File: src/rtl/timer_display_driver_pkg.sv
// Shared types and constants for the timer display driver: conversion FSM states,
// active-low 7-segment codes and the digit encoder.
package timer_disp_pkg;

  typedef enum logic [1:0] {
    StIdle,
    StShift,
    StCommit
  } conv_state_e;

  localparam int unsigned IdxW = 2;

  // Segment order is {g,f,e,d,c,b,a}; a 0 lights the segment.
  localparam logic [6:0] SEG_0     = 7'b1000000;
  localparam logic [6:0] SEG_1     = 7'b1111001;
  localparam logic [6:0] SEG_2     = 7'b0100100;
  localparam logic [6:0] SEG_3     = 7'b0110000;
  localparam logic [6:0] SEG_4     = 7'b0011001;
  localparam logic [6:0] SEG_5     = 7'b0010010;
  localparam logic [6:0] SEG_6     = 7'b0000010;
  localparam logic [6:0] SEG_7     = 7'b1111000;
  localparam logic [6:0] SEG_8     = 7'b0000000;
  localparam logic [6:0] SEG_9     = 7'b0010000;
  localparam logic [6:0] SEG_DASH  = 7'b0111111;
  localparam logic [6:0] SEG_BLANK = 7'h7F;

  function automatic logic [6:0] seg_encode(input logic [3:0] digit);
    logic [6:0] seg;
    case (digit)
      4'd0:    seg = SEG_0;
      4'd1:    seg = SEG_1;
      4'd2:    seg = SEG_2;
      4'd3:    seg = SEG_3;
      4'd4:    seg = SEG_4;
      4'd5:    seg = SEG_5;
      4'd6:    seg = SEG_6;
      4'd7:    seg = SEG_7;
      4'd8:    seg = SEG_8;
      4'd9:    seg = SEG_9;
      default: seg = SEG_BLANK;
    endcase
    return seg;
  endfunction

endpackage

File: src/rtl/timer_display_driver_bin2bcd_serial.sv
// Serial 8-bit binary to 3-digit BCD converter (shift-add-3), one bit per clock.
// A start pulse loads the operand; the result is stable 8 clocks later.
module bin2bcd_serial
  import timer_disp_pkg::*;
(
  input  logic        clk,
  input  logic        rst_n,
  input  logic        start,
  input  logic [7:0]  bin,
  output logic [11:0] bcd,
  output logic        over99
);

  logic [7:0]  bin_q;
  logic [11:0] bcd_q;
  logic [3:0]  step_q;
  logic        over99_q;
  logic [11:0] adj;
  logic [19:0] shifted;

  always_comb begin
    adj = bcd_q;
    for (int i = 0; i < 3; i++) begin
      if (bcd_q[4*i +: 4] >= 4'd5) begin
        adj[4*i +: 4] = bcd_q[4*i +: 4] + 4'd3;
      end
    end
    shifted = {adj, bin_q} << 1;
  end

  always_ff @(posedge clk or negedge rst_n) begin
    if (!rst_n) begin
      bin_q    <= '0;
      bcd_q    <= '0;
      step_q   <= 4'd8;
      over99_q <= 1'b0;
    end else if (start) begin
      bin_q    <= bin;
      bcd_q    <= '0;
      step_q   <= '0;
      over99_q <= (bin > 8'd99);
    end else if (step_q != 4'd8) begin
      bcd_q  <= shifted[19:8];
      bin_q  <= shifted[7:0];
      step_q <= step_q + 4'd1;
    end
  end

  assign bcd    = bcd_q;
  assign over99 = over99_q;

endmodule

File: src/rtl/timer_display_driver.sv
// Display stage for the timer core: converts the two binary time fields to BCD
// and scans them onto a 4-digit multiplexed common-anode 7-segment display.
module timer_display_driver
  import timer_disp_pkg::*;
#(
  parameter int unsigned SCAN_DIV   = 1,
  parameter bit          LEAD_BLANK = 1'b1
) (
  input  logic       clk,
  input  logic       rst_n,
  input  logic [7:0] msb_bin,
  input  logic [7:0] lsb_bin,
  output logic       busy,
  output logic [6:0] seg_n,
  output logic       dp_n,
  output logic [3:0] an_n
);

  localparam int unsigned DivW = (SCAN_DIV > 1) ? $clog2(SCAN_DIV) : 1;

  conv_state_e state_q;
  logic [2:0]  cnt_q;
  logic        valid_q;
  logic [7:0]  msb_cap_q, lsb_cap_q;
  logic [3:0]  msb_tens_q, msb_ones_q, lsb_tens_q, lsb_ones_q;
  logic        msb_err_q, lsb_err_q;
  logic        start;

  logic [11:0] msb_bcd, lsb_bcd;
  logic        msb_over, lsb_over;

  logic [DivW-1:0] div_q;
  logic [IdxW-1:0] idx_q;
  logic [6:0]      seg_d;
  logic [3:0]      an_d;
  logic            dp_d;

  // The converters load straight from the inputs on the capture edge.
  assign start = (state_q == StIdle) &&
                 (!valid_q || ({msb_bin, lsb_bin} != {msb_cap_q, lsb_cap_q}));

  bin2bcd_serial u_msb_conv (
    .clk    (clk),
    .rst_n  (rst_n),
    .start  (start),
    .bin    (msb_bin),
    .bcd    (msb_bcd),
    .over99 (msb_over)
  );

  bin2bcd_serial u_lsb_conv (
    .clk    (clk),
    .rst_n  (rst_n),
    .start  (start),
    .bin    (lsb_bin),
    .bcd    (lsb_bcd),
    .over99 (lsb_over)
  );

  always_ff @(posedge clk or negedge rst_n) begin
    if (!rst_n) begin
      state_q    <= StIdle;
      cnt_q      <= '0;
      valid_q    <= 1'b0;
      msb_cap_q  <= '0;
      lsb_cap_q  <= '0;
      busy       <= 1'b0;
      msb_tens_q <= '0;
      msb_ones_q <= '0;
      lsb_tens_q <= '0;
      lsb_ones_q <= '0;
      msb_err_q  <= 1'b0;
      lsb_err_q  <= 1'b0;
    end else begin
      case (state_q)
        StIdle: begin
          if (start) begin
            msb_cap_q <= msb_bin;
            lsb_cap_q <= lsb_bin;
            cnt_q     <= '0;
            busy      <= 1'b1;
            state_q   <= StShift;
          end
        end
        StShift: begin
          if (cnt_q == 3'd7) begin
            state_q <= StCommit;
          end else begin
            cnt_q <= cnt_q + 3'd1;
          end
        end
        StCommit: begin
          msb_tens_q <= msb_bcd[7:4];
          msb_ones_q <= msb_bcd[3:0];
          lsb_tens_q <= lsb_bcd[7:4];
          lsb_ones_q <= lsb_bcd[3:0];
          msb_err_q  <= msb_over || (msb_bcd[11:8] != 4'd0);
          lsb_err_q  <= lsb_over || (lsb_bcd[11:8] != 4'd0);
          valid_q    <= 1'b1;
          busy       <= 1'b0;
          state_q    <= StIdle;
        end
        default: state_q <= StIdle;
      endcase
    end
  end

  always_comb begin
    seg_d = SEG_BLANK;
    an_d  = 4'hF;
    dp_d  = 1'b1;
    unique case (idx_q)
      2'd0: begin
        an_d  = 4'b1110;
        seg_d = lsb_err_q ? SEG_DASH : seg_encode(lsb_ones_q);
      end
      2'd1: begin
        an_d  = 4'b1101;
        seg_d = lsb_err_q ? SEG_DASH : seg_encode(lsb_tens_q);
      end
      2'd2: begin
        an_d  = 4'b1011;
        dp_d  = 1'b0;
        seg_d = msb_err_q ? SEG_DASH : seg_encode(msb_ones_q);
      end
      2'd3: begin
        an_d = 4'b0111;
        if (msb_err_q) begin
          seg_d = SEG_DASH;
        end else if (LEAD_BLANK && (msb_tens_q == 4'd0)) begin
          seg_d = SEG_BLANK;
        end else begin
          seg_d = seg_encode(msb_tens_q);
        end
      end
      default: ;
    endcase
  end

  always_ff @(posedge clk or negedge rst_n) begin
    if (!rst_n) begin
      div_q <= '0;
      idx_q <= '0;
      seg_n <= SEG_BLANK;
      an_n  <= 4'hF;
      dp_n  <= 1'b1;
    end else begin
      if (div_q == DivW'(SCAN_DIV - 1)) begin
        div_q <= '0;
        idx_q <= idx_q + 1'b1;
      end else begin
        div_q <= div_q + 1'b1;
      end
      seg_n <= seg_d;
      an_n  <= an_d;
      dp_n  <= dp_d;
    end
  end

endmodule

File: config.mk
export PLATFORM = ihp-sg13g2
export DESIGN_NAME = timer_display_driver
export DESIGN_NICKNAME = d
export VERILOG_FILES = /design/src/rtl/timer_display_driver_pkg.sv /design/src/rtl/timer_display_driver_bin2bcd_serial.sv /design/src/rtl/timer_display_driver.sv
export SDC_FILE = /design/constraint.sdc
export NUM_CORES = 1
export LEC_CHECK = 0
export BUFFER_PORTS_ARGS = -buffer_cell sg13g2_buf_2
export CAP_MARGIN = 20
export CORE_MARGIN = 20
export CORE_UTILIZATION = 55
export CTS_BUF_LIST = sg13g2_buf_4 sg13g2_buf_8 sg13g2_buf_16
export CTS_CLUSTER_SIZE = 7
export DETAILED_ROUTE_END_ITERATION = 8
export GPL_ROUTABILITY_DRIVEN = 0
export HOLD_SLACK_MARGIN = 0.06
export PLACE_DENSITY = 0.75
export SETUP_SLACK_MARGIN = 0.1
export SLEW_MARGIN = 20
export SYNTH_ARGS = -nofsm -noshare
export SYNTH_HDL_FRONTEND = slang
export SYNTH_SLANG_ARGS = --single-unit
File: constraint.sdc
create_clock -name clk -period 1.5 [get_ports clk]
set_clock_uncertainty 0.15 [all_clocks]
set_input_delay 0.3 -clock clk [delete_from_list [all_inputs] [get_ports clk]]
set_output_delay 0.3 -clock clk [all_outputs]
set_load 0.02 [all_outputs]
# == Word level (Yosys, flattened, before mapping) ==
# Memories as Yosys holds them, arrays and structs flattened.
# Cells that the tools add are included.
# word_totals
register_bits,106
word_cells,113
out_inout_bits,13
inputBits,18
memories,4
romBits,448
# memory_table
memory,depth,width,rd,rd_ports_with_merged_regs,wr,line,rtl
(name not given),16,7,1,0,0,timer_display_driver_pkg.sv:29,case (digit)
(name not given),16,7,1,0,0,timer_display_driver_pkg.sv:29,
(name not given),16,7,1,0,0,timer_display_driver_pkg.sv:29,
(name not given),16,7,1,0,0,timer_display_driver_pkg.sv:29,
# classes
mux,35
n_reduce_logical,18
add_sub_neg,11
eq_ne,12
order_cmp,8
# op_table
op,n
12-bit two-way mux,4
7-bit two-way mux,5
4-bit two-way mux,8
8-bit two-way mux,4
7-bit case mux with 4 select lines,1
"4-bit by 3-bit >= comparator with 1-bit output, second input constant",6
"4-bit by 2-bit adder with 4-bit output, second input constant",4
"8-bit by 7-bit > comparator with 1-bit output, second input constant",2
16-bit inequality test,1
4-bit case mux with 4 select lines,1
3-bit two-way mux,4
"4-bit by 1-bit adder with 4-bit output, second input constant",2
"4-bit inequality test, second input constant",2
2-bit nonzero test,4
4-bit nonzero test,2
"3-bit by 2-bit adder with 3-bit output, second input constant",2
"2-bit equality test, second input constant",3
"2-bit inequality test, second input constant",3
3-bit case mux with 2 select lines,1
2-bit AND reduction,3
"2-bit by 1-bit equality test with 1-bit output, second input constant",2
2-bit logical NOT,2
4-bit logical NOT,1
2-bit two-way mux,2
11 further kinds,15

# == Logic depth before layout (Yosys ltp) ==
# Gate-level depths: netlist of run 1.
# logic_depth
word_depth,5
ltp_mapped,7
mapped_depth_nobuf,5

# == Hierarchy ==
# Synthesis of run 1 repeated with hierarchy kept, for this count alone.
# hier_totals
hier_cells,591
hier_area_um2,9927.7
# modules_own_cells
mod,cells_per_inst,area_each_um2,seq_area_each_um2,n_inst
timer_display_driver,308,5205.3,2645.4,1
bin2bcd_serial at u_lsb_conv,142,2382.1,1224.7,1
bin2bcd_serial at u_msb_conv,141,2340.3,1224.7,1

# == Worst setup path after synthesis of run 1 ==
# Ideal clock, no wire load.
# synth_path
kind,in2reg
startpoint,input port lsb_bin[1]
endpoint,register lsb_cap_q[5]
setup_ns,0.117
stages,7
path_buffers,2
required_ns,1.233
path_slack_ns,0.153
arrival_time_ns,1.079
cell_sequence,xor2_1 nor4_2 and3_1 a21oi_2 buf_8 buf_16 mux2_1
# synth_via
elab_chain_cells,4
# synth_lines
element,line,rtl
start: declaration,timer_display_driver.sv:12,"input logic [7:0] lsb_bin,"
16-bit inequality test,timer_display_driver.sv:40,"(!valid_q || ({msb_bin, lsb_bin} != {msb_cap_q, lsb_cap_q}));"
1-bit logical OR,timer_display_driver.sv:40,
1-bit logical AND,timer_display_driver.sv:39,assign start = (state_q == StIdle) &&
2-bit AND reduction (no line),-,
end signal: assignment,timer_display_driver.sv:79,lsb_cap_q <= lsb_bin;
end: declaration,timer_display_driver.sv:24,"logic [7:0] msb_cap_q, lsb_cap_q;"
# Every way passes these cells.
# A chain may end at the register's enable or synchronous reset.

# == Final worst setup path of run 1 ==
# layout_path
startpoint,input port lsb_bin[6]
endpoint,register msb_cap_q[3]
# layout_via
elab_chain_cells,4
# layout_lines
element,line,rtl
16-bit inequality test,timer_display_driver.sv:40,
1-bit logical OR,timer_display_driver.sv:40,
1-bit logical AND,timer_display_driver.sv:39,
2-bit AND reduction (no line),-,
end signal: assignment,timer_display_driver.sv:78,msb_cap_q <= msb_bin;
end: declaration,timer_display_driver.sv:24,
# Every way passes these cells.

==> summary.md, run 1 <==
| Metric | Value |
|---|---|
| Main combinational cell family by area after synthesis | `simple AND/OR/NAND/NOR gates` |
| Via count of the routed design | `4334` |
| Root Driver | `buf_4` |
| Critical path's largest stage delay | `0.36 ns` |
| Ports | `31` |
| Die X | `176 um` |
| RSZ-0062 raised after global routing | `true` |
| Area share of and/or/nand/nor cells after synthesis | `16.1%` |
| Metal4 WL | `649 um` |
| Final setup margin | `approximately 0.11 ns` |
| Placed insts | `about 640` |
| Max-fanout violation count | `1` |
| Hold Slack | `0.153 ns` |
| Fin nets | `693` |
| CTS tree | `done` |
| Fin crit period | `1.39 ns` |
| Grt total ovfl | `0` |
| Req. time, crit path | `about 1.7 ns` |
| 1st-iter DRT viols | `279` |
| Setup TNS | `0 ns` |
| Sink Count | `between 100 and 150` |
| PortBufs | `30` |
| Post-route DRC | `0` |
| Post-DP HPWL | `~12 mm` |
| Yosys warning total | `1` |
| Fin util | `65.2%` |
| Actual slew at the worst max-slew pin | `0.333 ns` |
| Main synth FF type | `dfrbpq_1` |
| Die Y | `roughly 180 um` |
| Die ar. | `30900 um2` |
| Drt wl/cell | `approximately 24 um` |
| Post-route antenna net violation count | `0` |
| Final hold violations | `0` |
| Failing checks | `max-fanout violations` |
| Final Setup Violations | `0` |
| Crit path capture type | `register` |
| Slew Limit Fails | `0` |
| Seq cells post-synth | `104` |
| Final WL | `16.5 mm` |
| Cell Count, Final, Fillers Out | `681` |
| Clock Path Buffers | `2` |
| Largest net degree at the start of global routing | `17` |
| CP Launch Type | `input pin` |
| Total GRT Usage | `7.46%` |
| Cts bufs inserted | `17` |
| Highest Signal Layer | `Metal5` |
| Worst Path Arrival | `1.59 ns` |
| Critical Path Fanout Max | `7` |
| H-tree Lvls | `4` |
| Worst path slowest cell | `dlygate4sd3_1` |
| TritonRoute pass-1 iters | `4` |
| Post-Layout Inst Area | `11700 um2` |
| Kind of critical path | `in -> reg` |
| Worst skew pair latency | `0.47 ns` |
| Outcome | `finished with violations` |
| Layout cell share with drive strength beyond 1 | `11.7%` |
| Post-layout power | `11.6 mW` |
| Top-area cell type share of the netlist area | `approximately half` |
| Max-Cap Viols | `0` |
| Synth-to-Final Area Change | `15.3%` |
| Post-Syn Nets | `around 600` |
| Hold Crit Class | `reg -> reg` |
| Avg Inst Size Synth | `about 18 um2` |
| Critical path cell sequence | `dlygate4sd3_1 -> buf_2 -> xnor2_1 -> nand4_1 -> nor3_2 -> a21oi_2 -> buf_4 -> buf_4 -> mux2_1` |
| Compound-Gate Fraction of Synth Area | `10.9%` |
| Pleak | `473 nW` |
| Reg clk slew, reported paths | `0.04 ns` |
| Post-Syn Instances | `573` |
| WL Metal2 | `9.34 mm` |
| Crit path top cell by count | `buf_4` |
| Vias/cell | `6.36` |
| DP Area | `10500 um2` |
| Cell Area, Synth | `10100 um2` |
| N_taps | `0` |
| XOR/XNOR Fraction of Synth Area | `under 10%` |
| CP top delay family | `buffers and inverters` |
| Metal3 wire length | `6.50 mm` |
| Unique cell type count in the Yosys netlist | `35` |
| Mux contribution to synthesized area | `12.0%` |
| Core region area | `about 18000 um2` |
| Fin crit share | `92.8%` |
| Vias in the first global route | `4328` |
| Antenna violations before repair | `0` |
| Fmax achieved | `718 MHz` |
| Maximum vdd drop | `12.9 mV` |
| Main area contributors after synthesis | `dfrbpq_1, mux2_1, o21ai_1` |
| DP Worst Slack | `-0.0298 ns` |
| Sequential Area | `about 5100 um2` |
| Fillcell total | `844` |
| Row cnt | `35` |
| Multi-input combinational cell area | `roughly 4300 um2` |
| Initial Utilization | `a little under three fifths` |
| Power per Cell Area | `991 nW/um2` |
| First-pass GRT wire length | `27.0 mm` |
| Max-slew headroom | `around 87%` |
| Sequential-to-total area share from yosys stat | `approximately half` |
| ANT cells | `0` |
| Post-synth top area cell | `dfrbpq_1` |
| Buffers and inverters on the worst path | `4` |
-- worst register-to-register path: stages (launching register included) --
cell and delay, ns:
dfrbpq_1 0.20, xnor2_1 0.14, nand4_1 0.19, nor3_2 0.12
a21oi_2 0.10, buf_4 0.11, buf_4 0.11, mux2_1 0.14
-- kinds of logic after synthesis --
| kind of cell | Yosys count |
|---|---|
| AO/OA/AOI/OAI | 111 |
| XOR/XNOR | 27 |
| buffers and inverters | 77 |
| flip-flops | 104 |
| multiplexers | 67 |
| AND/OR/NAND/NOR | 187 |
-- synth_stat cells (all sizes together), types with 9 or more instances --
cell type and number:
a21oi 38, a221oi 10, a22oi 9, buf 49, dfrbpq 104, inv 28, mux2 67, nand2 34
nand3 17, nor2 57, nor2b 17, nor3 16, nor4 9, o21ai 49, xnor2 15, xor2 12
-- flip-flops by register name, summed over array words and instances, names as in the netlist, 2 cells and up --
signal	cells
u_msb_conv.step_q	4
lsb_ones_q	4
u_msb_conv.bin_q	8
idx_q	2
u_lsb_conv.bcd	12
cnt_q	3
state_q	2
seg_n	7
lsb_cap_q	8
an_n	3
u_msb_conv.bcd	12
msb_cap_q	8
msb_ones_q	4
u_lsb_conv.step_q	4
u_lsb_conv.bin_q	8
msb_tens_q	4
lsb_tens_q	4
-- final timing paths --
| kind | from | cells past startpoint | endpoint | slack [ns] |
|---|---|---|---|---|
| max | lsb_bin[6] | 9 | msb_cap_q[3] | 0.11 |
| min | u_msb_conv.bin_q[7] | 2 | u_msb_conv.bcd[0] | 0.15 |
| max reg2reg | lsb_cap_q[2] | 7 | msb_cap_q[3] | 0.13 |
| min reg2reg | u_msb_conv.bin_q[7] | 2 | u_msb_conv.bcd[0] | 0.15 |
| max in group asynchronous | rst_n | 4 | u_lsb_conv.step_q[1] | 0.46 |
| min in group asynchronous | rst_n | 2 | cnt_q[0] | 0.28 |
-- repair_timing --
item,4_1_cts,5_1_grt
setup buffers,0,3
setup endpoints to repair,0,56
hold buffers,17,0
resized for setup,0,9
endpoints found under the hold margin,36,0
-- power breakdown --
| group | internal, mW | switching [mW] | total [mW] |
|---|---|---|---|
| Combinational | 1.66 | 1.48 | 3.14 |
| Sequential | 5.30 | 0.688 | 5.99 |
| Clock | 1.65 | 0.800 | 2.45 |
| Total | 8.61 | 2.96 | 11.6 |
-- layer usage --
metal | vias to the layer above | GRT usage, %
Metal5 | - | 0
Metal4 | 6 | 0.309
Metal3 | 116 | 10.1
Metal2 | 1949 | 20.8
Metal1 | 2263 | -
-- final cells by class --
type,instances,share of cell area [%]
Clock buffer,17,6.34
Clock inverter,8,0.373
Inverter,28,1.31
Multi-Input combinational cell,392,37.2
Sequential cell,104,43.6
Timing Repair Buffer,132,11.1
-- cells in the final DEF, fill, tap and decap left out, types with 33 or more instances in the layout --
master and n:
buf_1 59, o21ai_1 49, buf_2 44, mux2_1 67
nand2_1 33, a21oi_1 37, inv_1 36, nor2_1 56
dfrbpq_1 104
(Power assumes the default switching activity.)
==> inputs of run 2 (changes only) <==
- CELL_PAD_IN_SITES_DETAIL_PLACEMENT: not set -> 1
- CELL_PAD_IN_SITES_GLOBAL_PLACEMENT: not set -> 2
- CORE_UTILIZATION: 55 -> 42
- PLACE_DENSITY: 0.75 -> not set
- PLACE_DENSITY_LB_ADDON: not set -> 0.1
==> run 2 against run 1 <==
Net effect:
- the flow still finishes with violations (max-fanout violations)
- non-clock buffer count decreased by 17
- critical path depth decreased by 2
- routed wire length increased by 3.9%
- sequential share of layout area increased by 0.78 points
- global-route usage decreased by 1.2 points
- utilization decreased by 16 points
- via count decreased by 4.5%
- register-to-register slack improved by 0.02 ns
- die area increased by 24%
- sequential cell count unchanged
- critical path type is now reg -> reg
- largest cell class unchanged
- largest power group unchanged
==> summary.md, run 2 (synthesis gave the netlist of run 1 again) <==
| Metric | Value |
|---|---|
| Ports | `31 (unchanged)` |
| Root Driver | `buf_8` |
| Reg clk slew, reported paths | `0.03 ns (about the same)` |
| Clock Path Buffers | `2 (unchanged)` |
| Final WL | `17.2 mm (+3.9%)` |
| Largest net degree at the start of global routing | `17 (unchanged)` |
| Sink Count | `104 (unchanged)` |
| Worst Path Arrival | `1.38 ns (-0.21 ns)` |
| Outcome | `finished with violations` |
| Final Setup Violations | `0 (unchanged)` |
| Critical Path Fanout Max | `6 (-1)` |
| Fin nets | `676 (-2.5%)` |
| Flop pwr share | `52.1% (+0.4 points)` |
| Sw Pwr | `2.93 mW (-1.3%)` |
| Grt total ovfl | `0 (unchanged)` |
| Total GRT Usage | `6.27% (-1.2 points)` |
| Fin crit share | `90.1% (-2.6 points)` |
| CTS tree | `done` |
| Synth-to-Final Area Change | `13.4%` |
| Crit path capture type | `register` |
| N_taps | `0 (unchanged)` |
| Fin crit period | `1.35 ns (-0.0397 ns)` |
| Drt wl/cell | `25.9 um (+6.5%)` |
| RSZ-0062 raised after global routing | `true` |
| Combinational share of power | `26.9% (-0.2 points)` |
| First-pass GRT wire length | `28.2 mm (+4.5%)` |
| Metal3 usage | `9.75% (-0.36 points)` |
| DP Area | `10600 um2 (+0.55%)` |
| H-tree Lvls | `4 (unchanged)` |
| Antenna violations before repair | `0 (unchanged)` |
| Post-route antenna net violation count | `0 (unchanged)` |
| Sw Share | `25.4% (-0.22 points)` |
| Max-fanout violation count | `1 (unchanged)` |
| Power per Cell Area | `1000 nW/um2 (+1.3%)` |
| Post-Layout Inst Area | `11500 um2 (-1.7%)` |
| 1st-iter DRT viols | `139 (-50%)` |
| Vias in the first global route | `4479 (+3.5%)` |
| TritonRoute pass-1 iters | `4 (unchanged)` |
| Max-slew headroom | `89.8% (+3.1 points)` |
| Hold Slack | `0.0796 ns (-0.0738 ns)` |
| Metal2 usage | `15.9% (-4.9 points)` |
| Via count of the routed design | `4137 (-4.5%)` |
| Failing checks | `max-fanout violations` |
| Post-DP HPWL | `12.9 mm (+6.2%)` |
| Metal4 Usage GRT | `0.0928% (-0.22 points)` |
| Die ar. | `38100 um2 (+24%)` |
| Post-route DRC | `0 (unchanged)` |
| Row cnt | `40 (+14%)` |
| Fin util | `49.0% (-16 points)` |
| Most common cell after layout, fill and taps aside | `dfrbpq_1` |
| Vias/cell | `6.23 (-2.1%)` |
| Core region area | `23400 um2 (+31%)` |
| ANT cells | `0 (unchanged)` |
| Pleak | `763 nW (+61%)` |
| Gr busiest metal | `Metal2` |
| Commonest non-fill, non-tap cells in the layout | `dfrbpq_1, mux2_1, buf_1, nor2_1, o21ai_1` |
| Fmax achieved | `740 MHz (+2.9%)` |
| Clock power share | `21.1% (about the same)` |
| Maximum vdd drop | `5.99 mV (-54%)` |
| Kind of critical path | `reg -> reg` |
| PortBufs | `30 (unchanged)` |
| Cts bufs inserted | `17 (unchanged)` |
| CP Launch Type | `register` |
| Final hold violations | `0 (unchanged)` |
| Slew Limit Fails | `0 (unchanged)` |
| Max-Cap Viols | `0 (unchanged)` |
| Hold Crit Class | `in -> reg` |
| Initial Utilization | `43.2% (-13 points)` |
| Die X | `195 um (+11%)` |
| Req. time, crit path | `1.53 ns (-0.17 ns)` |
| Worst skew pair latency | `0.30 ns (-0.17 ns)` |
| Die Y | `195 um (+11%)` |
| Layout cell share with drive strength beyond 1 | `11.3% (-0.45 points)` |
| Design internal power | `8.60 mW (-0.11%)` |
| Actual slew at the worst max-slew pin | `0.256 ns (-0.0774 ns)` |
run 2: changes by cell type in the layout (fill, tap and decap cells not counted), moves of 5 or more:
| cell | previous run | this run |
|---|---|---|
| buf_2 | 44 | 39 |
| buf_8 | 2 | 8 |
| dlygate4sd3_1 | 17 | 4 |
| buf_4 | 11 | 5 |
run 2: stage by stage:
stage           TNS (ns)  power (mW)  setup WS [ns]  std cells
2_1_floorplan          0        8.37          0.153        573
6_report               0        11.5          0.148        664
3_3_place_gp   -0.000385        9.04      -0.000231        634
5_1_grt                0        12.2         0.0798        664
4_1_cts                0        11.6          0.116        663
3_5_place_dp      -0.623        9.14        -0.0484        634
run 2: cell type report:
class,count,area (um2)
Fill cell,1538,12000
Sequential cell,104,5100
Multi-Input combinational cell,392,4340
Timing Repair Buffer,115,1090
Clock buffer,17,749
Inverter,28,152
Clock inverter,8,43.5
run 2: power by group through the flow:
| stage | Combinational, mW | Clock, mW | Sequential (mW) |
|---|---|---|---|
| final | 3.10 | 2.43 | 6.01 |
| after global routing | 3.46 | 2.59 | 6.14 |
| after CTS | 3.12 | 2.49 | 6.02 |
| after detailed placement | 3.09 | 0 | 6.04 |
| after global placement | 3.02 | 0 | 6.01 |
| after floorplan | 2.72 | 0 | 5.65 |
run 2: worst paths after layout:
| kind | startpoint | end | slack [ns] | depth (start not counted) |
|---|---|---|---|---|
| hold reg to reg | u_msb_conv.bcd[11] | u_msb_conv.bcd[11] | 0.15 | 2 |
| min in group asynchronous | rst_n | msb_cap_q[3] | 0.11 | 1 |
| setup / recovery | lsb_cap_q[1] | lsb_cap_q[5] | 0.15 | 7 |
| max in group asynchronous | rst_n | msb_err_q | 0.66 | 3 |
| hold / removal | msb_bin[6] | msb_cap_q[6] | 0.08 | 2 |
| setup reg to reg | lsb_cap_q[1] | lsb_cap_q[5] | 0.15 | 7 |
run 2: timing repair:
action | 4_1_cts | 5_1_grt
hold endpoints to repair | 5 | 0
hold buffers | 4 | 0
resized for setup | 0 | 2
setup buffers | 0 | 1
setup endpoints to repair | 0 | 36
run 2: critical path, cell delays in order, from the launching register on:
cell and delay, ns:
dfrbpq_1 0.19, xor2_1 0.19, nor4_2 0.07, and3_1 0.11, a21oi_2 0.11, buf_8 0.12, buf_1 0.11, mux2_1 0.17
run 2: metal layers:
layer	wire length, um	up-vias	share of wire (%)
Metal5	0	-	0
Metal1	-	2229	-
Metal2	9610	1879	56
Metal3	7410	29	43
Metal4	150	0	0.87
